This design was run with modified .lib files in place of the original ASAP7 PDK's. Gate delays, capacitances and power were changed (see the excerpt below), so these are not the results of the original ASAP7. The PDK's .lef, .gds and wire RC files are unchanged.

[config.mk]
export PLATFORM = asap7
export DESIGN_NAME = equiv_sweep_ctrl
export DESIGN_NICKNAME = d
export VERILOG_FILES = /design/src/rtl/equiv_sweep_ctrl_pkg.sv /design/src/rtl/equiv_sweep_ctrl_settle_timer.sv /design/src/rtl/equiv_sweep_ctrl.sv
export SDC_FILE = /design/constraint.sdc
export NUM_CORES = 1
export LEC_CHECK = 0
export ABC_AREA = 1
export BUFFER_PORTS_ARGS = -buffer_cell BUFx2_ASAP7_75t_R
export CAP_MARGIN = 30
export CORE_MARGIN = 3
export CORE_UTILIZATION = 53
export CORNER = WC
export CTS_CLUSTER_DIAMETER = 30
export DETAILED_ROUTE_END_ITERATION = 16
export GPL_TIMING_DRIVEN = 0
export PLACE_DENSITY = 0.85
export SLEW_MARGIN = 20
export SYNTH_ARGS = -nofsm -noshare
export SYNTH_HDL_FRONTEND = slang
export SYNTH_SLANG_ARGS = --single-unit
export WC_NLDM_LIB_FILES = /design/modified/asap7sc7p5t_AO_RVT_SS_nldm_211120.lib /design/modified/asap7sc7p5t_INVBUF_RVT_SS_nldm_220122.lib /design/modified/asap7sc7p5t_OA_RVT_SS_nldm_211120.lib /design/modified/asap7sc7p5t_SIMPLE_RVT_SS_nldm_211120.lib /design/modified/asap7sc7p5t_SEQ_RVT_SS_nldm_220123.lib
[constraint.sdc]
# times in ps, capacitances in fF
create_clock -name clk -period 310 [get_ports clk]
set_input_delay 15.5 -clock clk [delete_from_list [all_inputs] [get_ports clk]]
set_output_delay 15.5 -clock clk [all_outputs]
set_load 2 [all_outputs]
[src/rtl/equiv_sweep_ctrl_pkg.sv]
// Shared definitions for the gate-pair equivalence sweep controller.
// Provides the FSM state encoding, default sweep parameters and a helper
// that sizes the settle timer.
package equiv_sweep_ctrl_pkg;

  // Sequencer states, binary encoded.
  typedef enum logic [1:0] {
    S_IDLE   = 2'd0,
    S_SETTLE = 2'd1,
    S_SAMPLE = 2'd2,
    S_DONE   = 2'd3
  } state_e;

  // Defaults shared by the gate-exercise benches.
  localparam int unsigned N_IN_DEFAULT   = 2;
  localparam int unsigned SETTLE_DEFAULT = 1;

  // Width needed to hold SETTLE-1, never less than one bit.
  function automatic int unsigned settle_cnt_width(input int unsigned settle);
    return (settle <= 2) ? 1 : $clog2(settle);
  endfunction

endpackage

[src/rtl/equiv_sweep_ctrl_settle_timer.sv]
// Settle timer: loadable down-counter that flags expiry when it reaches zero
// while enabled. Loading SETTLE-1 makes o_expire rise in the SETTLE-th
// enabled cycle after the load.
// Ports:
//   clk         system clock, rising edge
//   rst         asynchronous reset, active-high (counter cleared to 0)
//   i_load      load i_load_val into the counter (priority over counting)
//   i_load_val  value loaded on i_load
//   i_en        count down while high
//   o_expire    high while enabled and the counter is zero
module equiv_sweep_ctrl_settle_timer #(
  parameter int unsigned WIDTH = 1
) (
  input  logic             clk,
  input  logic             rst,
  input  logic             i_load,
  input  logic [WIDTH-1:0] i_load_val,
  input  logic             i_en,
  output logic             o_expire
);

  logic [WIDTH-1:0] r_count;

  always_ff @(posedge clk or posedge rst) begin
    if (rst) begin
      r_count <= '0;
    end else if (i_load) begin
      r_count <= i_load_val;
    end else if (i_en && (r_count != '0)) begin
      r_count <= r_count - WIDTH'(1);
    end
  end

  assign o_expire = i_en && (r_count == '0);

endmodule

[src/rtl/equiv_sweep_ctrl.sv]
// Exhaustive equivalence sweep for a small combinational gate pair.
// Walks vec through every input vector, waits SETTLE cycles per vector, then
// compares ref_out against dut_out and accumulates a mismatch count and the
// first failing vector.
// Ports:
//   clk, rst          clock (rising edge) and asynchronous active-high reset
//   start             begin a sweep; honoured only in IDLE and DONE
//   abort             stop a running sweep and return to IDLE
//   vec               vector driven to both gate implementations
//   ref_out, dut_out  behavioural and gate-level outputs
//   busy              sweep in progress (SETTLE or SAMPLE)
//   done              sweep finished; held until next start or reset
//   pass              with done, no mismatches were seen
//   mism_count        mismatching vectors in the last sweep
//   first_fail_valid  a mismatch was captured this sweep
//   first_fail_vec    vector of the first mismatch
module equiv_sweep_ctrl
  import equiv_sweep_ctrl_pkg::*;
#(
  parameter int unsigned N_IN   = N_IN_DEFAULT,
  parameter int unsigned SETTLE = SETTLE_DEFAULT
) (
  input  logic            clk,
  input  logic            rst,
  input  logic            start,
  input  logic            abort,
  output logic [N_IN-1:0] vec,
  input  logic            ref_out,
  input  logic            dut_out,
  output logic            busy,
  output logic            done,
  output logic            pass,
  output logic [N_IN:0]   mism_count,
  output logic            first_fail_valid,
  output logic [N_IN-1:0] first_fail_vec
);

  localparam int unsigned     CNT_W       = settle_cnt_width(SETTLE);
  localparam logic [CNT_W-1:0] SETTLE_LOAD = CNT_W'(SETTLE - 1);

  state_e          r_state;
  state_e          w_next_state;
  logic [N_IN-1:0] r_vec;
  logic [N_IN:0]   r_mism_count;
  logic            r_ffv;
  logic [N_IN-1:0] r_ffvec;

  logic w_start_sweep;
  logic w_sample_go;
  logic w_last_vec;
  logic w_mismatch;
  logic w_timer_load;
  logic w_expire;
  logic w_in_settle;
  logic w_abort_run;

  assign w_in_settle   = (r_state == S_SETTLE);
  assign w_abort_run   = abort && ((r_state == S_SETTLE) || (r_state == S_SAMPLE));
  assign w_start_sweep = start && ((r_state == S_IDLE) || (r_state == S_DONE));
  // Abort wins over the sample update in the same cycle.
  assign w_sample_go   = (r_state == S_SAMPLE) && !abort;
  assign w_last_vec    = &r_vec;
  assign w_mismatch    = ref_out ^ dut_out;
  // Timer restarts on every entry to SETTLE.
  assign w_timer_load  = w_start_sweep || (w_sample_go && !w_last_vec);

  equiv_sweep_ctrl_settle_timer #(
    .WIDTH (CNT_W)
  ) u_settle_timer (
    .clk        (clk),
    .rst        (rst),
    .i_load     (w_timer_load),
    .i_load_val (SETTLE_LOAD),
    .i_en       (w_in_settle),
    .o_expire   (w_expire)
  );

  // State register.
  always_ff @(posedge clk or posedge rst) begin
    if (rst) begin
      r_state <= S_IDLE;
    end else begin
      r_state <= w_next_state;
    end
  end

  // Next-state logic.
  always_comb begin
    w_next_state = r_state;
    unique case (r_state)
      S_IDLE: begin
        if (start) w_next_state = S_SETTLE;
      end
      S_SETTLE: begin
        if (abort)         w_next_state = S_IDLE;
        else if (w_expire) w_next_state = S_SAMPLE;
      end
      S_SAMPLE: begin
        if (abort)           w_next_state = S_IDLE;
        else if (w_last_vec) w_next_state = S_DONE;
        else                 w_next_state = S_SETTLE;
      end
      S_DONE: begin
        if (start) w_next_state = S_SETTLE;
      end
      default: w_next_state = S_IDLE;
    endcase
  end

  // Moore outputs.
  always_comb begin
    busy = 1'b0;
    done = 1'b0;
    unique case (r_state)
      S_SETTLE, S_SAMPLE: busy = 1'b1;
      S_DONE:             done = 1'b1;
      default: ;
    endcase
    pass = done && (r_mism_count == '0);
  end

  // Vector counter, mismatch accumulation and first-fail capture.
  always_ff @(posedge clk or posedge rst) begin
    if (rst) begin
      r_vec        <= '0;
      r_mism_count <= '0;
      r_ffv        <= 1'b0;
      r_ffvec      <= '0;
    end else if (w_start_sweep) begin
      r_vec        <= '0;
      r_mism_count <= '0;
      r_ffv        <= 1'b0;
      r_ffvec      <= '0;
    end else if (w_abort_run) begin
      // Counters keep partial values for debug.
      r_vec <= '0;
    end else if (w_sample_go) begin
      if (w_mismatch) begin
        r_mism_count <= r_mism_count + (N_IN + 1)'(1);
        if (!r_ffv) begin
          r_ffv   <= 1'b1;
          r_ffvec <= r_vec;
        end
      end
      if (!w_last_vec) r_vec <= r_vec + N_IN'(1);
    end
  end

  assign vec              = r_vec;
  assign mism_count       = r_mism_count;
  assign first_fail_valid = r_ffv;
  assign first_fail_vec   = r_ffvec;

endmodule

[asap7_excerpts/config.mk]
# Excerpt of asap7/config.mk
# A value set with ?= is a default, which the design's own settings replace.
export DONT_USE_CELLS          = *x1p*_ASAP7* *xp*_ASAP7*
export DONT_USE_CELLS          += SDF* ICG*
export MIN_ROUTING_LAYER       ?= M2
export MIN_CLK_ROUTING_LAYER   ?= M4
export MAX_ROUTING_LAYER       ?= M7
[asap7_excerpts/tech.lef]
# Excerpt of asap7/lef/asap7_tech_1x_201209.lef
LAYER M1
  TYPE ROUTING ;
  DIRECTION VERTICAL ;
  PITCH 0.036 ;
  WIDTH 0.018 ;
END M1
LAYER M2
  TYPE ROUTING ;
  DIRECTION HORIZONTAL ;
  WIDTH 0.018 ;
  PITCH 0.045 0.036 ;
END M2
LAYER M3
  TYPE ROUTING ;
  DIRECTION VERTICAL ;
  PITCH 0.036 ;
  WIDTH 0.018 ;
END M3
LAYER M4
  TYPE ROUTING ;
  DIRECTION HORIZONTAL ;
  PITCH 0.048 ;
  WIDTH 0.024 ;
END M4
LAYER M5
  TYPE ROUTING ;
  DIRECTION VERTICAL ;
  PITCH 0.048 ;
  WIDTH 0.024 ;
END M5
LAYER M6
  TYPE ROUTING ;
  DIRECTION HORIZONTAL ;
  PITCH 0.064 ;
  WIDTH 0.032 ;
END M6
LAYER M7
  TYPE ROUTING ;
  DIRECTION VERTICAL ;
  PITCH 0.064 ;
  WIDTH 0.032 ;
  TYPE ROUTING ;
  DIRECTION VERTICAL ;
END M7
# Excerpt of asap7/lef/asap7sc7p5t_28_R_1x_220121a.lef
SITE asap7sc7p5t
  CLASS CORE ;
  SIZE 0.054 BY 0.270 ;
END asap7sc7p5t
[asap7_excerpts/setRC.tcl]
# Excerpt of asap7/setRC.tcl
# kohm/um and fF/um, for estimates until the routed wires are extracted.
set_layer_rc -layer M2 -resistance 4.62311E-02 -capacitance 1.84542E-01
set_layer_rc -layer M3 -resistance 3.63251E-02 -capacitance 1.53955E-01
set_layer_rc -layer M4 -resistance 2.03083E-02 -capacitance 1.89434E-01
set_layer_rc -layer M5 -resistance 1.93005E-02 -capacitance 1.71593E-01
set_layer_rc -layer M6 -resistance 1.18619E-02 -capacitance 1.76146E-01
set_layer_rc -layer M7 -resistance 1.25311E-02 -capacitance 1.47030E-01
set_wire_rc -signal -resistance 3.23151E-02 -capacitance 1.73323E-01
set_wire_rc -clock -resistance 5.13971E-02 -capacitance 1.44549E-01
[asap7_excerpts/modified/cells.lib]
/* Modified .lib (not the original ASAP7 values) */
/* Excerpt of the modified library that the flow read. It holds, for a selection of cell families,
   the type with the most total area after synthesis of the first run. Some cells of the worst setup
   path after layout of the first run are included. Some of that path's arcs have their delay table,
   with only the index points near the path's slews and loads. Further tables are examples, with
   their first few index points only. Units and nominal conditions, the same in each file, are given
   once. Everything else is left out. */
/* /design/modified/asap7sc7p5t_AO_RVT_SS_nldm_211120.lib (modified) */
library (asap7sc7p5t_AO_RVT_SS_nldm_211120) {
  delay_model : table_lookup;
  capacitive_load_unit (1,ff);
  leakage_power_unit : "1pW";
  time_unit : "1ps";
  voltage_unit : "1V";
  nom_voltage : 0.63;
  lu_table_template (delay_template_7x7_x1) {
    variable_1 : input_net_transition;
    variable_2 : total_output_net_capacitance;
  }
  power_lut_template (power_template_7x7_x1) {
    variable_1 : input_transition_time;
    variable_2 : total_output_net_capacitance;
  }
  cell (AO21x1_ASAP7_75t_R) {
    area : 0.08748;
    leakage_power () {
      value : 2106.15;
    }
    pin (Y) {
      direction : output;
      function : "(A1 * A2) + (B)";
      timing () {
        related_pin : "A1";
        timing_sense : positive_unate;
        timing_type : combinational;
        cell_rise (delay_template_7x7_x1) {
          index_1 ("20, 40");
          index_2 ("0.72, 1.44");
          values ( \
            "17.4924, 20.7096", \
            "20.1919, 23.4493" \
          );
        }
      }
      internal_power () {
        related_pin : "B";
        when : "(!A1 * !A2)";
        rise_power (power_template_7x7_x1) {
          index_1 ("5, 10, 20");
          index_2 ("0.72, 1.44, 2.88");
          values ( \
            "0.0875214, 0.0903926, 0.0925868", \
            "0.0849862, 0.0879684, 0.09037", \
            "0.080325, 0.0829637, 0.0859515" \
          );
        }
      }
    }
    pin (A1) {
      direction : input;
      capacitance : 0.761469;
      rise_capacitance : 0.761469;
      fall_capacitance : 0.750449;
    }
    pin (A2) {
      direction : input;
      capacitance : 0.781813;
      rise_capacitance : 0.781461;
      fall_capacitance : 0.781813;
    }
    pin (B) {
      direction : input;
      capacitance : 0.783129;
      rise_capacitance : 0.777505;
      fall_capacitance : 0.783129;
    }
  }
}
/* /design/modified/asap7sc7p5t_INVBUF_RVT_SS_nldm_220122.lib (modified) */
library (asap7sc7p5t_INVBUF_RVT_SS_nldm_211120) {
  lu_table_template (delay_template_7x7_x1) {
    variable_1 : input_net_transition;
    variable_2 : total_output_net_capacitance;
  }
  power_lut_template (power_template_7x7_x1) {
    variable_1 : input_transition_time;
    variable_2 : total_output_net_capacitance;
  }
  cell (BUFx6f_ASAP7_75t_R) {
    area : 0.1458;
    leakage_power () {
      value : 8882.6;
    }
    pin (Y) {
      direction : output;
      function : "A";
      timing () {
        related_pin : "A";
        timing_sense : positive_unate;
        timing_type : combinational;
        cell_fall (delay_template_7x7_x1) {
          index_1 ("40, 80, 160");
          index_2 ("2.88, 5.76, 11.52");
          values ( \
            "26.7666, 29.3222, 33.5342", \
            "34.3655, 37.1132, 41.5765", \
            "44.3898, 47.4257, 52.1993" \
          );
        }
      }
    }
    pin (A) {
      direction : input;
      capacitance : 1.52217;
      rise_capacitance : 1.52217;
      fall_capacitance : 1.52051;
    }
  }
  cell (INVx1_ASAP7_75t_R) {
    area : 0.04374;
    leakage_power () {
      value : 792.017;
    }
    pin (Y) {
      direction : output;
      function : "!A";
      timing () {
        related_pin : "A";
        timing_sense : negative_unate;
        timing_type : combinational;
        cell_rise (delay_template_7x7_x1) {
          index_1 ("5, 10, 20, 40");
          index_2 ("0.72, 1.44");
          values ( \
            "9.93603, 14.6233", \
            "11.7055, 16.4251", \
            "15.21, 20.0288", \
            "20.1677, 26.8262" \
          );
        }
      }
      internal_power () {
        related_pin : "A";
        rise_power (power_template_7x7_x1) {
          index_1 ("5, 10");
          index_2 ("0.72, 1.44, 2.88");
          values ( \
            "0.129436, 0.131434, 0.132854", \
            "0.125736, 0.128584, 0.130258" \
          );
        }
      }
    }
    pin (A) {
      direction : input;
      capacitance : 0.856574;
      rise_capacitance : 0.856574;
      fall_capacitance : 0.855606;
    }
  }
}
/* /design/modified/asap7sc7p5t_OA_RVT_SS_nldm_211120.lib (modified) */
library (asap7sc7p5t_OA_RVT_SS_nldm_211120) {
  lu_table_template (delay_template_7x7_x1) {
    variable_1 : input_net_transition;
    variable_2 : total_output_net_capacitance;
  }
  cell (OAI21x1_ASAP7_75t_R) {
    area : 0.11664;
    leakage_power () {
      value : 2424.7;
    }
    pin (Y) {
      direction : output;
      function : "(!A1 * !A2) + (!B)";
      timing () {
        related_pin : "A1";
        timing_sense : negative_unate;
        timing_type : combinational;
        cell_rise (delay_template_7x7_x1) {
          index_1 ("5, 10");
          index_2 ("0.72, 1.44, 2.88");
          values ( \
            "10.4273, 13.6539, 20.008", \
            "11.4008, 14.6121, 21.0118" \
          );
        }
      }
    }
    pin (A1) {
      direction : input;
      capacitance : 1.48067;
      rise_capacitance : 1.48067;
      fall_capacitance : 1.46661;
    }
    pin (A2) {
      direction : input;
      capacitance : 1.25909;
      rise_capacitance : 1.25909;
      fall_capacitance : 1.2564;
    }
    pin (B) {
      direction : input;
      capacitance : 1.68129;
      rise_capacitance : 1.67996;
      fall_capacitance : 1.68129;
    }
  }
}
/* /design/modified/asap7sc7p5t_SIMPLE_RVT_SS_nldm_211120.lib (modified) */
library (asap7sc7p5t_SIMPLE_RVT_SS_nldm_211120) {
  lu_table_template (delay_template_7x7_x1) {
    variable_1 : input_net_transition;
    variable_2 : total_output_net_capacitance;
  }
  cell (AND2x4_ASAP7_75t_R) {
    area : 0.1458;
    leakage_power () {
      value : 6549.53;
    }
    pin (Y) {
      direction : output;
      function : "(A * B)";
    }
    pin (A) {
      direction : input;
      capacitance : 0.933757;
      rise_capacitance : 0.933757;
      fall_capacitance : 0.914601;
    }
    pin (B) {
      direction : input;
      capacitance : 0.896576;
      rise_capacitance : 0.896047;
      fall_capacitance : 0.896576;
    }
  }
  cell (AND3x2_ASAP7_75t_R) {
    area : 0.10206;
    pin (Y) {
      direction : output;
      function : "(A * B * C)";
      timing () {
        related_pin : "A";
        timing_sense : positive_unate;
        timing_type : combinational;
        cell_rise (delay_template_7x7_x1) {
          index_1 ("10, 20, 40");
          index_2 ("2.88, 5.76");
          values ( \
            "35.4634, 43.8556", \
            "37.4729, 45.7721", \
            "42.2194, 50.5254" \
          );
        }
      }
    }
    pin (A) {
      direction : input;
      capacitance : 0.537107;
      rise_capacitance : 0.536938;
      fall_capacitance : 0.537107;
    }
    pin (B) {
      direction : input;
      capacitance : 0.499292;
      rise_capacitance : 0.499292;
      fall_capacitance : 0.489964;
    }
    pin (C) {
      direction : input;
      capacitance : 0.531378;
      rise_capacitance : 0.531378;
      fall_capacitance : 0.521002;
    }
  }
  cell (NAND2x1_ASAP7_75t_R) {
    area : 0.08748;
    leakage_power () {
      value : 1172.88;
    }
    pin (Y) {
      direction : output;
      function : "(!A) + (!B)";
      timing () {
        related_pin : "A";
        timing_sense : negative_unate;
        timing_type : combinational;
        cell_rise (delay_template_7x7_x1) {
          index_1 ("5, 10, 20");
          index_2 ("0.72, 1.44, 2.88");
          values ( \
            "16.9077, 22.269, 32.7655", \
            "18.7649, 24.1722, 34.7123", \
            "22.7609, 28.1353, 38.6757" \
          );
        }
      }
    }
    pin (A) {
      direction : input;
      capacitance : 1.00814;
      rise_capacitance : 1.00814;
      fall_capacitance : 0.972738;
    }
    pin (B) {
      direction : input;
      capacitance : 1.00764;
      rise_capacitance : 1.00754;
      fall_capacitance : 1.00764;
    }
  }
  cell (NOR2x1_ASAP7_75t_R) {
    area : 0.08748;
    leakage_power () {
      value : 1027.92;
    }
    pin (Y) {
      direction : output;
      function : "(!A * !B)";
      timing () {
        related_pin : "A";
        timing_sense : negative_unate;
        timing_type : combinational;
        cell_rise (delay_template_7x7_x1) {
          index_1 ("5, 10, 20");
          index_2 ("0.72, 1.44, 2.88");
          values ( \
            "15.4786, 20.6402, 30.8508", \
            "17.2902, 22.4902, 32.7427", \
            "20.4264, 25.6652, 35.9801" \
          );
        }
      }
    }
    pin (A) {
      direction : input;
      capacitance : 1.10944;
      rise_capacitance : 1.07745;
      fall_capacitance : 1.10944;
    }
    pin (B) {
      direction : input;
      capacitance : 1.12767;
      rise_capacitance : 1.12767;
      fall_capacitance : 1.12564;
    }
  }
  cell (OR4x1_ASAP7_75t_R) {
    area : 0.10206;
    leakage_power () {
      value : 867.678;
    }
    pin (Y) {
      direction : output;
      function : "(A) + (B) + (C) + (D)";
      timing () {
        related_pin : "A";
        timing_sense : positive_unate;
        timing_type : combinational;
        cell_rise (delay_template_7x7_x1) {
          index_1 ("5, 10");
          index_2 ("0.72, 1.44");
          values ( \
            "11.9866, 15.0209", \
            "13.1518, 16.1867" \
          );
        }
      }
    }
    pin (A) {
      direction : input;
      capacitance : 0.808822;
      rise_capacitance : 0.808822;
      fall_capacitance : 0.804708;
    }
    pin (B) {
      direction : input;
      capacitance : 0.744425;
      rise_capacitance : 0.735082;
      fall_capacitance : 0.744425;
    }
    pin (C) {
      direction : input;
      capacitance : 0.738545;
      rise_capacitance : 0.727003;
      fall_capacitance : 0.738545;
    }
    pin (D) {
      direction : input;
      capacitance : 0.766421;
      rise_capacitance : 0.752325;
      fall_capacitance : 0.766421;
    }
  }
  cell (TIEHIx1_ASAP7_75t_R) {
    area : 0.04374;
    leakage_power () {
      value : 1.48965;
    }
    pin (H) {
      direction : output;
      function : "1";
    }
  }
  cell (XOR2x2_ASAP7_75t_R) {
    area : 0.16038;
    leakage_power () {
      value : 2567.39;
    }
    pin (Y) {
      direction : output;
      function : "(A * !B) + (!A * B)";
      timing () {
        related_pin : "A";
        timing_sense : positive_unate;
        timing_type : combinational;
        when : "!B";
        cell_rise (delay_template_7x7_x1) {
          index_1 ("5, 10, 20");
          index_2 ("1.44, 2.88");
          values ( \
            "22.3537, 26.4854", \
            "23.3393, 27.4622", \
            "25.0373, 29.16" \
          );
        }
      }
    }
    pin (A) {
      direction : input;
      capacitance : 0.991288;
      rise_capacitance : 0.916703;
      fall_capacitance : 0.991288;
    }
    pin (B) {
      direction : input;
      capacitance : 1.05435;
      rise_capacitance : 1.05435;
      fall_capacitance : 1.04499;
    }
  }
}
/* /design/modified/asap7sc7p5t_SEQ_RVT_SS_nldm_220123.lib (modified) */
library (asap7sc7p5t_SEQ_RVT_SS_nldm_220123) {
  lu_table_template (delay_template_7x7) {
    variable_1 : input_net_transition;
    variable_2 : total_output_net_capacitance;
  }
  power_lut_template (passive_power_template_7x1) {
    variable_1 : input_transition_time;
  }
  cell (DFFASRHQNx1_ASAP7_75t_R) {
    area : 0.37908;
    leakage_power () {
      value : 4765.22;
    }
    pin (QN) {
      direction : output;
      function : "IQN";
      timing () {
        related_pin : "CLK";
        timing_sense : non_unate;
        timing_type : rising_edge;
        cell_fall (delay_template_7x7) {
          index_1 ("10, 20, 40, 80");
          index_2 ("0.72, 1.44, 2.88, 5.76");
          values ( \
            "71.4943, 79.6499, 92.0025, 109.869", \
            "74.7147, 82.8498, 95.2067, 113.081", \
            "80.7223, 88.8566, 101.222, 119.084", \
            "90.306, 98.4718, 110.838, 128.718" \
          );
        }
      }
    }
    pin (CLK) {
      direction : input;
      capacitance : 0.564177;
      rise_capacitance : 0.564177;
      fall_capacitance : 0.563415;
      internal_power () {
        when : "(!D * !RESETN * !SETN * !QN)";
        rise_power (passive_power_template_7x1) {
          index_1 ("5, 10");
          values ( \
            "0.178305, 0.176985" \
          );
        }
      }
    }
    pin (D) {
      direction : input;
      capacitance : 0.686154;
      rise_capacitance : 0.686154;
      fall_capacitance : 0.678201;
    }
    pin (RESETN) {
      direction : input;
      capacitance : 0.915233;
      rise_capacitance : 0.915233;
      fall_capacitance : 0.911386;
    }
    pin (SETN) {
      direction : input;
      capacitance : 1.33433;
      rise_capacitance : 1.33433;
      fall_capacitance : 1.33367;
    }
    ff (IQN,IQNN) {
      clear : "!SETN";
      clocked_on : "CLK";
      next_state : "!D";
      preset : "!RESETN";
    }
  }
}
# results with the modified .lib
Word level (Yosys, flattened, before mapping) --
Cells that the tools add are included.
Cells by class: add/subtract/negate cells 3, equality and inequality tests 8, muxes and demuxes 27, bitwise gates (word level) 2, reductions and logical operators 25
Operators by type and width (count):
- $mux 2 | 14
- $mux 3 | 4
- $mux 1 | 8
- $logic_and 1x1->1 | 7
- $pmux 2 s3 | 1
- $reduce_and 2->1 | 3
- $reduce_bool 2->1 | 3
- $eq 2x2->1 const B | 2
- $ne 2x1->1 const B | 2
- $reduce_and 4->1 | 1
- $reduce_or 2->1 | 2
- $add 3x1->3 const B | 1
- $logic_not 3->1 | 1
- $logic_or 1x1->1 | 3
- $ne 3x2->1 const B | 1
- $ne 3x3->1 const B | 1
- $reduce_and 3->1 | 1
- $reduce_bool 3->1 | 1
- $add 2x1->2 const B | 1
- $eq 2x1->1 const B | 1
- $logic_not 1->1 | 2
- $logic_not 2->1 | 1
- $ne 2x2->1 const B | 1
- $not 1->1 | 1
- other kinds (2) | 2
Word-level totals: register bits after elaboration 11, bits of input ports 6, output and inout bits 11, word-level logic and storage cells 71

Depth between registers and ports, before layout --
Gate-level depths: netlist of the first run.
word-level depth 5, depth in mapped cells 6

Modules after synthesis --
From an unflattened synthesis of the first run, not the netlist that was laid out.
Second synthesis, totals: cell total of the unflattened synthesis 81, area total of the unflattened synthesis 10.716 sq um
Modules (own cells, without submodules):
- equiv_sweep_ctrl | instances 1, cells each 74, area each 9.812 sq um, seq. area each 3.791 sq um
- equiv_sweep_ctrl_settle_timer | instances 1, cells each 7, area each 0.904 sq um, seq. area each 0.379 sq um

Least setup slack after synthesis of the first run --
OpenSTA, ideal clock, no wires.
path type flip-flop to flip-flop, from reg r_state[1], to reg r_mism_count[1], in the netlist mism_count[1], arrival 230.7 ps, required time 281.8 ps, setup slack 51.1 ps, stages on the path, launching flop included 7, buffers on the path 1, period minus slack after synthesis 258.9 ps, cell sequence DFFASRHQNx1 BUFx6f INVx1 AND3x2 AND2x2 AO21x1 AND2x4
Between the ends: cells in the longest elaborated chain, start to end 5
RTL lines:
- start, declared | RTL line equiv_sweep_ctrl.sv:41 | state_e r_state;
- start signal, assigned | RTL line equiv_sweep_ctrl.sv:83 | r_state <= w_next_state;
- $eq 2x2->1 (tied with other cells) | RTL line equiv_sweep_ctrl.sv:59 | assign w_start_sweep = start && ((r_state == S_IDLE) || (r_state == S_DONE));
- $logic_or 1x1->1, on equally long branches | RTL line equiv_sweep_ctrl.sv:59, equiv_sweep_ctrl.sv:58
- $logic_and 1x1->1, on equally long branches | RTL line equiv_sweep_ctrl.sv:59, equiv_sweep_ctrl.sv:58
- $ne 2x2->1 (no source line) or $reduce_bool 2->1 (tied branches)
- $reduce_and 3->1 (no source line)
- end signal, assigned | RTL line equiv_sweep_ctrl.sv:139 | r_mism_count <= r_mism_count + (N_IN + 1)'(1);
- end, declared | RTL line equiv_sweep_ctrl.sv:44 | logic [N_IN:0] r_mism_count;
Parallel ways exist; a longest one is shown, timed or not. A chain may end at the register's enable or synchronous reset.

Worst setup path after layout of the first run --
Same ends and word-level chain as after synthesis.

The excerpt's cells in the synthesized netlist of the first run --
Instances and area:
- DFFASRHQNx1 | count 11, area of all instances 4.170 sq um
- AO21x1 | count 7, area of all instances 0.612 sq um
- INVx1 | count 11, area of all instances 0.481 sq um
- XOR2x2 | count 3, area of all instances 0.481 sq um
- AND2x4 | count 3, area of all instances 0.437 sq um
- NAND2x1 | count 4, area of all instances 0.350 sq um
- OAI21x1 | count 3, area of all instances 0.350 sq um
- BUFx6f | count 2, area of all instances 0.292 sq um
- OR4x1 | count 2, area of all instances 0.204 sq um
- NOR2x1 | count 2, area of all instances 0.175 sq um
- AND3x2 | count 1, area of all instances 0.102 sq um
- TIEHIx1 | count 1, area of all instances 0.044 sq um
- types not in the excerpt (15) | count 27, area of all instances 2.770 sq um
- total | count 77, area of all instances 10.468 sq um

Worst setup path after layout of the first run, arc by arc --
With extracted wires. A load is pins plus wire; the timer also models wire resistance, so a delay can differ from the table's value at that load.
Launch: path type flip-flop to flip-flop, launch clock arrival 45.9 ps
Arc by arc:
- DFFASRHQNx1 | timing arc CLK -> QN, edge in and out rise -> fall, wire delay to the input 0.0 ps, input slew 27.3 ps, fanout 1, load capacitance 1.58 fF, arc delay 86.2 ps
- BUFx6f | timing arc A -> Y, edge in and out fall -> fall, wire delay to the input 0.1 ps, input slew 40.3 ps, fanout 8, load capacitance 8.52 fF, arc delay 31.1 ps
- INVx1 | timing arc A -> Y, edge in and out fall -> rise, wire delay to the input 0.4 ps, input slew 17.2 ps, fanout 1, load capacitance 0.56 fF, arc delay 13.2 ps
- AND3x2 | timing arc A -> Y, edge in and out rise -> rise, wire delay to the input 0.0 ps, input slew 13.9 ps, fanout 6, load capacitance 5.67 fF, arc delay 44.1 ps
- AND2x2 | timing arc B -> Y, edge in and out rise -> rise, wire delay to the input 0.4 ps, input slew 39.8 ps, fanout 3, load capacitance 3.01 fF, arc delay 33.8 ps
- AO21x1 | timing arc A1 -> Y, edge in and out rise -> rise, wire delay to the input 0.1 ps, input slew 22.3 ps, fanout 1, load capacitance 0.96 fF, arc delay 18.9 ps
- AND2x4 | timing arc B -> Y, edge in and out rise -> rise, wire delay to the input 0.0 ps, input slew 13.2 ps, fanout 1, load capacitance 0.74 fF, arc delay 19.0 ps
At the end point: arrival 293.3 ps, required time 330.7 ps, setup slack 37.4 ps

# results with the modified .lib
==> reports/results.txt, run 1 <==
Yosys warning count: 1
Crit. End Element: register
TritonCTS clock tree: built
Finish-stage setup viols: 0
RSZ-0062 raised after global routing: false
grt ovf: 0
pwr/cell area: 13260 nW/um^2
largest net degree at the start of global routing: 12
final net count: 116
Fin. Hold Viols: 0
leakage power: 200.6 nW
Reg power frac: 0.194
post-route minimum period: 272.6 ps
# DRC: 0
I/O Buffers: 16
Inserted Clock Buffers: 3
HP Class: in -> reg
Tot GR Track Use: 0.02361
Avg Synthesized Cell Area: 0.1359 um^2
crit-path max FO: 8
Clock Latency Late Sink: 46 ps
synthesized flop and latch total: 11
Vias per Instance: 5.295
antenna-violating nets left: 0
CTS H-tree depth: 1
Register Area: 4.170 um^2
row count: 15
commonest non-fill, non-tap cells in the layout: 22 x BUFx2, 11 x INVx1, 11 x DFFASRHQNx1, 11 x TIEHIx1, 7 x AO21x1
VDD IR max: 3044 uV
placer congestion estimate: 0.5084
Worst slew margin: 0.4471
sequential-to-total area share from yosys stat: 0.3983
Detailed Place HPWL: 173.2 um
Diodes inserted: 0
via count: 736
Routed WL: 201 um
Combinational Power Share: 0.679
fin crit share: 0.8794
P&R area growth vs syn: 27.86%
Simple-Gate Fraction of Synth Area: 0.2187
DR WL/cell: 1.446 um
status: finished clean
maxcap violations: 0
CP max-delay cell: DFFASRHQNx1
synth unique cells: 27
sw frac: 0.4809
Mapped Cells: 77
Clock Skews: 3.290 ps
Slew @ Worst Pin: 176.9 ps
Filler cells: 89
Crit Path Class: reg -> reg
TritonCTS sink count: 11
final hold slack: 7.362 ps
footprint of the multi-input gates: 5.161 um^2
share of layout cells above drive strength 1: 0.4128
vias in the first global route: 710
Clk pwr share: 0.127
Buf+Inv Stages, Crit Path: 2
Die Height: 10.44 um
max incr delay on CP: 86 ps
Max clock buf depth: 2
setup TNS: 0 ps
global-route wire length before repair: 326 um
Mapped Area: 10.47 um^2
commonest non-fill, non-tap cell in the layout: BUFx2
total internal power: 0.00009195 W
core area: 17.71 um^2
adder-cell share of the synthesized area: 0
die area: 109.1 um^2
Sw Pwr: 0.00008537 W
1st-iter DRT viols: 27
fmax: 3668 MHz
Starting Density: 0.5909
largest family of logic cells by synthesized area: simple AND/OR/NAND/NOR gates
xor-xnor portion of the synthesized cell area: 0.06267
Die Wd: 10.44 um
Largest delay share family, worst path: simple AND/OR/NAND/NOR gates
WP data required: 331 ps
max-slew violations: 0
num ports: 17
Setup Fix Bufs, Post-CTS: 0
crit-path cells: BUFx6f > INVx1 > AND3x2 > AND2x2 > AO21x1 > AND2x4
startpoint types: register
drt pass-1 iters: 2
Clock transition at path regs: 27 ps
Compound-Gate Fraction of Synth Area: 0.2117
Root Driver: BUFx2
worst reg2reg setup slack: 37 ps
worst path arrival time: 293 ps
==> worst paths after layout <==
kind / startpoint / end / depth (start not counted)
hold / removal: start / r_state[1] / 4
setup / recovery: r_state[1] / mism_count[1] / 6
setup reg to reg: r_state[1] / mism_count[1] / 6
max in group asynchronous: rst / r_state[1] / 2
hold reg to reg: first_fail_vec[0] / first_fail_vec[0] / 1
min in group asynchronous: rst / mism_count[1] / 2
==> power by group through the flow <==
| stage | clock network (W) | logic, W | registers [W] |
|---|---|---|---|
| after floorplan | 0 | 0.000103 | 0.0000344 |
| after global placement | 0 | 0.000120 | 0.0000349 |
| after detailed placement | 0 | 0.000121 | 0.0000350 |
| after CTS | 0.0000228 | 0.000122 | 0.0000345 |
| after global routing | 0.0000237 | 0.000126 | 0.0000350 |
| final | 0.0000226 | 0.000121 | 0.0000344 |
==> metal layers <==
layer	track usage	vias up	wire length [um]
M7	0	-	0
M6	0	0	0
M5	0.01097	0	10
M4	0.01778	11	28
M3	0.04218	39	88
M2	0.04560	386	74
M1	-	300	-
==> sequential cells by signal (all words and copies together) (netlist names) <==
| register | count |
|---|---|
| first_fail_vec | 2 |
| u_settle_timer.r_count | 1 |
| vec | 2 |
| r_state | 2 |
| mism_count | 3 |
| first_fail_valid | 1 |
==> Yosys cell counts <==
cell type,number,area share
AOI211x1,2,0.033
OR3x1,2,0.017
AND3x1,3,0.025
OA21x2,3,0.029
OAI21x1,3,0.033
AND2x4,3,0.042
OR2x2,1,0.0084
AOI21x1,3,0.033
OR4x1,2,0.019
XOR2x2,3,0.046
NAND2x1,4,0.033
AND4x2,1,0.011
AND4x1,1,0.0097
BUFx6f,2,0.028
TIEHIx1,1,0.0042
INVx2,4,0.022
AND3x2,1,0.0097
AND2x2,2,0.017
AO21x2,1,0.0097
INVx1,11,0.046
XNOR2x1,1,0.017
AO21x1,7,0.058
DFFASRHQNx1,11,0.40
OR3x2,1,0.0097
INVx4,1,0.0084
NOR2x1,2,0.017
AOI22x1,1,0.014
==> stage by stage <==
step	utilization	cells	cell area (um^2)	worst slack [ps]	power [W]
final	0.7556	139	13.38	37.40	0.0001775
after global routing	0.7556	139	13.38	30.28	0.0001850
after CTS	0.7556	139	13.38	38.43	0.0001790
after detailed placement	0.7309	133	12.95	43.53	0.0001560
after global placement	0.7309	133	12.95	44.19	0.0001552
after floorplan	-	87	10.91	51.11	0.0001374
==> cells by family (layout without fill, tap and decap cells) <==
logic type      count (synthesis)  in the layout
simple gates                   23             23
compound gates                 20             20
other cells                     1             11
flops                          11             11
xor+xnor                        4              4
buf+inv                        18             40
==> cell type report <==
class,count,share of cell area
plain buffers,2,0.02179
clock buffers,4,0.02179
inverters,16,0.05991
multi-input cells,47,0.3856
flip-flops and latches,11,0.3115
well taps,30,0.06536
tie cells,11,0.03595
repair buffers,18,0.09804
==> worst reg2reg max path, delay by kind of cell, from the launching register on <==
family                 cells  stage delay [ps]
DFF                        1               86
and+or+nand+nor            3               97
buffers and inverters      2               45
AOI/OAI and AO/OA          1               19
==> repair_timing <==
action	in CTS	in global routing
endpoints found under the hold margin	2	0
hold buffers	2	0
setup endpoints to repair	0	0
gates resized for setup	0	0
Note: power is estimated with default switching activity, not from simulation.
==> inputs of run 2 (changes only) <==
Settings changed: CORE_UTILIZATION 53 to 54, CTS_CLUSTER_DIAMETER 30 to default, PLACE_DENSITY 0.85 to 0.86, SYNTH_HIERARCHICAL from default to 1, SYNTH_MINIMUM_KEEP_SIZE from default to 0.
# results with the modified .lib
==> reports/results.txt, run 2 <==
Crit Path Class: reg -> reg (unchanged)
max-slew violations: 0 (unchanged)
adder-cell share of the synthesized area: 0 (unchanged)
Tot GR Track Use: 0.02563 (was 0.02361)
max incr delay on CP: 81 ps (was 86 ps)
status: finished clean (unchanged)
crit-path cells: BUFx6f > INVx3 > AND2x2 > AND2x2 > OR4x1 > AND3x1 > AOI21x1 (was BUFx6f > INVx1 > AND3x2 > AND2x2 > AO21x1 > AND2x4)
Clock transition at path regs: 28 ps (was 27 ps)
fin crit share: 0.8894 (was 0.8794)
Simple-Gate Fraction of Synth Area: 0.2408 (was 0.2187)
sequential-to-total area share from yosys stat: 0.3891 (was 0.3983)
Post-synth ARST share: 1.000 (unchanged)
area leader, netlist: DFFASRHQNx1 (unchanged)
HP Class: in -> async (was in -> reg)
CTS H-tree depth: 1 (unchanged)
final hold slack: 6.643 ps (was 7.362 ps)
WP data required: 335 ps (was 331 ps)
Routed WL: 219 um (was 201 um)
Crit. End Element: register (unchanged)
Inserted Clock Buffers: 3 (unchanged)
Diodes inserted: 0 (unchanged)
top cells by area, synth: DFFASRHQNx1 39%, OAI21x1 7.6%, INVx1 5.7% (was DFFASRHQNx1 40%, AO21x1 5.8%, INVx1 4.6%)
final net count: 120 (was 116)
xor-xnor portion of the synthesized cell area: 0.06122 (was 0.06267)
Detailed Place HPWL: 185.4 um (was 173.2 um)
worst path arrival time: 300 ps (was 293 ps)
Die Height: 10.45 um (was 10.44 um)
placer congestion estimate: 0.4769 (was 0.5084)
synthesized flop and latch total: 11 (unchanged)
Root Driver: BUFx2 (unchanged)
worst reg2reg setup slack: 34 ps (was 37 ps)
Slew @ Worst Pin: 164.6 ps (was 176.9 ps)
CP max-delay cell: DFFASRHQNx1 (unchanged)
TritonCTS clock tree: built (unchanged)
share of layout cells above drive strength 1: 0.3894 (was 0.4128)
most common cell in the netlist: INVx1
VDD IR max: 4829 uV (was 3044 uV)
synth unique cells: 27 (unchanged)
Mapped Area: 10.72 um^2 (was 10.47 um^2)
Mapped Cells: 81 (was 77)
commonest non-fill, non-tap cell in the layout: BUFx2 (unchanged)
largest net degree at the start of global routing: 11 (was 12)
core area: 17.93 um^2 (was 17.71 um^2)
CTS Hold Buffers Added: 3 (was 2)
Clock Skews: 3.471 ps (was 3.290 ps)
Setup Fix Bufs, Post-CTS: 0 (unchanged)
Resized Gates After CTS: 0 (unchanged)
die area: 109.3 um^2 (was 109.1 um^2)
post-route minimum period: 275.7 ps (was 272.6 ps)
Largest delay share family, worst path: simple AND/OR/NAND/NOR gates (unchanged)
grt ovf: 0 (unchanged)
Vias per Instance: 5.287 (was 5.295)
antenna-violating nets left: 0 (unchanged)
Finish-stage setup viols: 0 (unchanged)
pwr/cell area: 15720 nW/um^2 (was 13260 nW/um^2)
Fin. Hold Viols: 0 (unchanged)
leakage power: 195.6 nW (was 200.6 nW)
Buf+Inv Stages, Crit Path: 2 (unchanged)
global-route wire length before repair: 356 um (was 326 um)
num ports: 17 (unchanged)
fmax: 3627 MHz (was 3668 MHz)
maxcap violations: 0 (unchanged)
row count: 15 (unchanged)
Clock Latency Late Sink: 47 ps (was 46 ps)
TritonCTS sink count: 11 (unchanged)
setup TNS: 0 ps (unchanged)
via count: 756 (was 736)
Yosys warning count: 33 (was 1)
drt pass-1 iters: 2 (unchanged)
Largest register FFs: 3 (unchanged)
DR WL/cell: 1.531 um (was 1.446 um)
largest family of logic cells by synthesized area: simple AND/OR/NAND/NOR gates (unchanged)
Yosys top cell area share: 0.3891 (was 0.3983)
crit-path max FO: 7 (was 8)
startpoint types: register (unchanged)
most used cell, CP: AND2x2
Main synth FF type: DFFASRHQNx1 (unchanged)
Starting Density: 0.5976 (was 0.5909)
RSZ-0062 raised after global routing: false (unchanged)
I/O Buffers: 16 (unchanged)
commonest non-fill, non-tap cells in the layout: 23 x BUFx2, 14 x INVx1, 11 x DFFASRHQNx1, 11 x TIEHIx1, 7 x OAI21x1 (was 22 x BUFx2, 11 x INVx1, 11 x DFFASRHQNx1, 11 x TIEHIx1, 7 x AO21x1)
list of most frequent post-synthesis cells: 14 x INVx1, 11 x DFFASRHQNx1, 7 x OAI21x1, 6 x AND2x2, 5 x AO21x1 (was 11 x DFFASRHQNx1, 11 x INVx1, 7 x AO21x1, 4 x INVx2, 4 x NAND2x1)
Max clock buf depth: 2 (unchanged)
1st-iter DRT viols: 7 (was 27)
Avg Synthesized Cell Area: 0.1323 um^2 (was 0.1359 um^2)
Compound-Gate Fraction of Synth Area: 0.1891 (was 0.2117)
Die Wd: 10.45 um (was 10.44 um)
vias in the first global route: 765 (was 710)
P&R area growth vs syn: 27.49% (was 27.86%)
Worst slew margin: 0.4858 (was 0.4471)
# DRC: 0 (unchanged)
==> run 2: stage by stage <==
stage	instances	utilization	power, W	cell area [um^2]	worst slack (ps)
after floorplan	90	-	0.0001694	11.11	42.03
after global routing	143	0.7618	0.0002235	13.66	26.07
after global placement	136	0.7333	0.0001911	13.15	36.83
after CTS	143	0.7618	0.0002167	13.66	34.76
final	143	0.7618	0.0002147	13.66	34.30
after detailed placement	136	0.7333	0.0001930	13.15	35.93
==> run 2: path summary, 6_finish.rpt <==
check / start / endpoint / cells after the start
min: rst / u_settle_timer/r_count / 4
max in group asynchronous: rst / r_state[1] / 3
min in group clk: abort / r_state[1] / 4
min reg2reg: first_fail_vec[0] / first_fail_vec[0] / 1
max reg2reg: r_state[0] / r_state[0] / 7
max: r_state[0] / r_state[0] / 7
==> run 2: kinds of logic after synthesis <==
group	Yosys count
compound gates	18
xor+xnor	4
buf+inv	19
flops	11
other cells	3
simple gates	26
==> run 2: cell type report <==
cell class / count / area [um^2]
Buffer: 3 / 0.4082
Multi-Input combinational cell: 48 / 5.263
Tap cell: 30 / 0.8748
Timing Repair Buffer: 19 / 1.385
Sequential cell: 11 / 4.170
Inverter: 16 / 0.7436
Clock buffer: 4 / 0.2916
Fill cell: 89 / 4.272
Tie cell: 12 / 0.5249
==> run 2: metal layers <==
| layer | global-route usage | routed length (um) |
|---|---|---|
| M2 | 0.04664 | 69 |
| M3 | 0.04742 | 105 |
| M4 | 0.02032 | 32 |
| M5 | 0.01207 | 11 |
| M6 | 0 | 0 |
| M7 | 0 | 0 |
==> run 2: worst min-delay path, delay by kind of cell <==
kind | cells | cell delay, ps
buf+inv | 4 | 71
==> run 2: where the power goes <==
group,switching [W],internal [W]
Clock,0.0000134,0.00000983
Combinational,0.0000777,0.0000696
Sequential,0.0000103,0.0000337
==> inputs of run 3 (changes only) <==
Settings changed: PLACE_DENSITY 0.86 to 0.76.
# results with the modified .lib
==> reports/results.txt, run 3 (same netlist as run 2, synthesis figures left out) <==
status: finished clean (unchanged)
fin crit share: 0.9002 (was 0.8894)
VDD IR max: 4746 uV (was 4829 uV)
post-route minimum period: 279.1 ps (was 275.7 ps)
pwr/cell area: 15830 nW/um^2 (was 15720 nW/um^2)
worst path arrival time: 304 ps (was 300 ps)
maxcap violations: 0 (unchanged)
HP Class: in -> async (unchanged)
Setup Fix Bufs, Post-CTS: 0 (unchanged)
Finish-stage setup viols: 0 (unchanged)
Clock Latency Late Sink: 47 ps (about the same)
placer congestion estimate: 0.4960 (was 0.4769)
commonest non-fill, non-tap cell in the layout: BUFx2 (unchanged)
Finished Core Util: 0.7618 (unchanged)
Inserted Clock Buffers: 3 (unchanged)
Slew @ Worst Pin: 168.7 ps (was 164.6 ps)
P&R area growth vs syn: 27.49% (unchanged)
Clock Skews: 3.711 ps (was 3.471 ps)
num ports: 17 (unchanged)
final hold slack: 5.808 ps (was 6.643 ps)
Root Driver: BUFx2 (unchanged)
die area: 109.3 um^2 (unchanged)
1st-iter DRT viols: 6 (was 7)
via count: 783 (was 756)
crit-path max FO: 7 (unchanged)
commonest non-fill, non-tap cells in the layout: 23 x BUFx2, 14 x INVx1, 11 x DFFASRHQNx1, 11 x TIEHIx1, 7 x OAI21x1 (unchanged)
Largest register FFs: 3 (unchanged)
final net count: 120 (unchanged)
row count: 15 (unchanged)
r2r worst-path depth: 7 (unchanged)
Resized Gates After CTS: 0 (unchanged)
Starting Density: 0.5976 (unchanged)
Tot GR Track Use: 0.02550 (was 0.02563)
leakage power: 195.6 nW (unchanged)
Fin. Hold Viols: 0 (unchanged)
setup TNS: 0 ps (unchanged)
grt ovf: 0 (unchanged)
drt pass-1 iters: 2 (unchanged)
startpoint types: register (unchanged)
WP data required: 335 ps (about the same)
share of layout cells above drive strength 1: 0.3894 (unchanged)
Vias per Instance: 5.476 (was 5.287)
fmax: 3584 MHz (was 3627 MHz)
# DRC: 0 (unchanged)
Crit Path Class: reg -> reg (unchanged)
Diodes inserted: 0 (unchanged)
Die Height: 10.45 um (unchanged)
Crit. End Element: register (unchanged)
DR WL/cell: 1.545 um (was 1.531 um)
largest net degree at the start of global routing: 11 (unchanged)
Clock transition at path regs: 29 ps (was 28 ps)
RSZ-0062 raised after global routing: false (unchanged)
global-route wire length before repair: 352 um (was 356 um)
TritonCTS clock tree: built (unchanged)
Max clock buf depth: 2 (unchanged)
I/O Buffers: 16 (unchanged)
Worst slew margin: 0.4728 (was 0.4858)
TritonCTS sink count: 11 (unchanged)
vias in the first global route: 755 (was 765)
antenna-violating nets left: 0 (unchanged)
Die Wd: 10.45 um (unchanged)
Routed WL: 221 um (was 219 um)
Detailed Place HPWL: 176.3 um (was 185.4 um)
core area: 17.93 um^2 (unchanged)
CTS H-tree depth: 1 (unchanged)
max-slew violations: 0 (unchanged)
-- run 3: cell counts in the layout (fill, tap and decap cells not counted) --
No cell type changed its count.
-- run 3: final timing paths --
path | from | endpoint | slack, ps
setup / recovery | r_state[0] | r_state[0] | 31
hold / removal | rst | u_settle_timer/r_count | 6
setup reg to reg | r_state[0] | r_state[0] | 31
hold reg to reg | first_fail_vec[0] | first_fail_vec[0] | 72
max in group asynchronous | rst | first_fail_vec[1] | 244
min in group clk | abort | r_state[1] | 10
-- run 3: what timing repair did --
action,4_1_cts,5_1_grt
hold buffers,3,0
endpoints found under the setup margin,0,0
hold endpoints to repair,3,0
-- run 3: layout make-up --
class / count / area [um^2]
plain buffers: 3 / 0.4082
inverters: 16 / 0.7436
multi-input cells: 48 / 5.263
well taps: 30 / 0.8748
clock buffers: 4 / 0.2916
repair buffers: 19 / 1.385
tie cells: 12 / 0.5249
fillers: 107 / 4.272
flip-flops and latches: 11 / 4.170
-- run 3: critical path: stages (launching register included) --
cell and delay, ps:
DFFASRHQNx1 82, BUFx6f 30, INVx3 12, AND2x2 27
AND2x2 23, OR4x1 44, AND3x1 24, AOI21x1 12
-- run 3: per-layer routing --
layer	vias up	wire length, um	global-route usage
M1	305	-	-
M2	416	74	0.04975
M3	50	101	0.04522
M4	12	33	0.01923
M5	0	11	0.01170
M6	0	0	0
M7	-	0	0
-- run 3: metrics by stage --
step / std cells / power (W) / instance area [um^2] / setup slack (ps)
final: 143 / 0.0002162 / 13.66 / 30.94
after global routing: 143 / 0.0002242 / 13.66 / 24.49
after CTS: 143 / 0.0002167 / 13.66 / 33.95
after detailed placement: 136 / 0.0001927 / 13.15 / 35.42
after global placement: 136 / 0.0001917 / 13.15 / 36.37
after floorplan: 90 / 0.0001694 / 11.11 / 42.03
-- run 3: power breakdown --
part           total (W)  switching [W]  internal, W
clock network  0.0000233      0.0000135   0.00000983
registers      0.0000440      0.0000103    0.0000337
logic           0.000149      0.0000791    0.0000697
total           0.000216       0.000103     0.000113
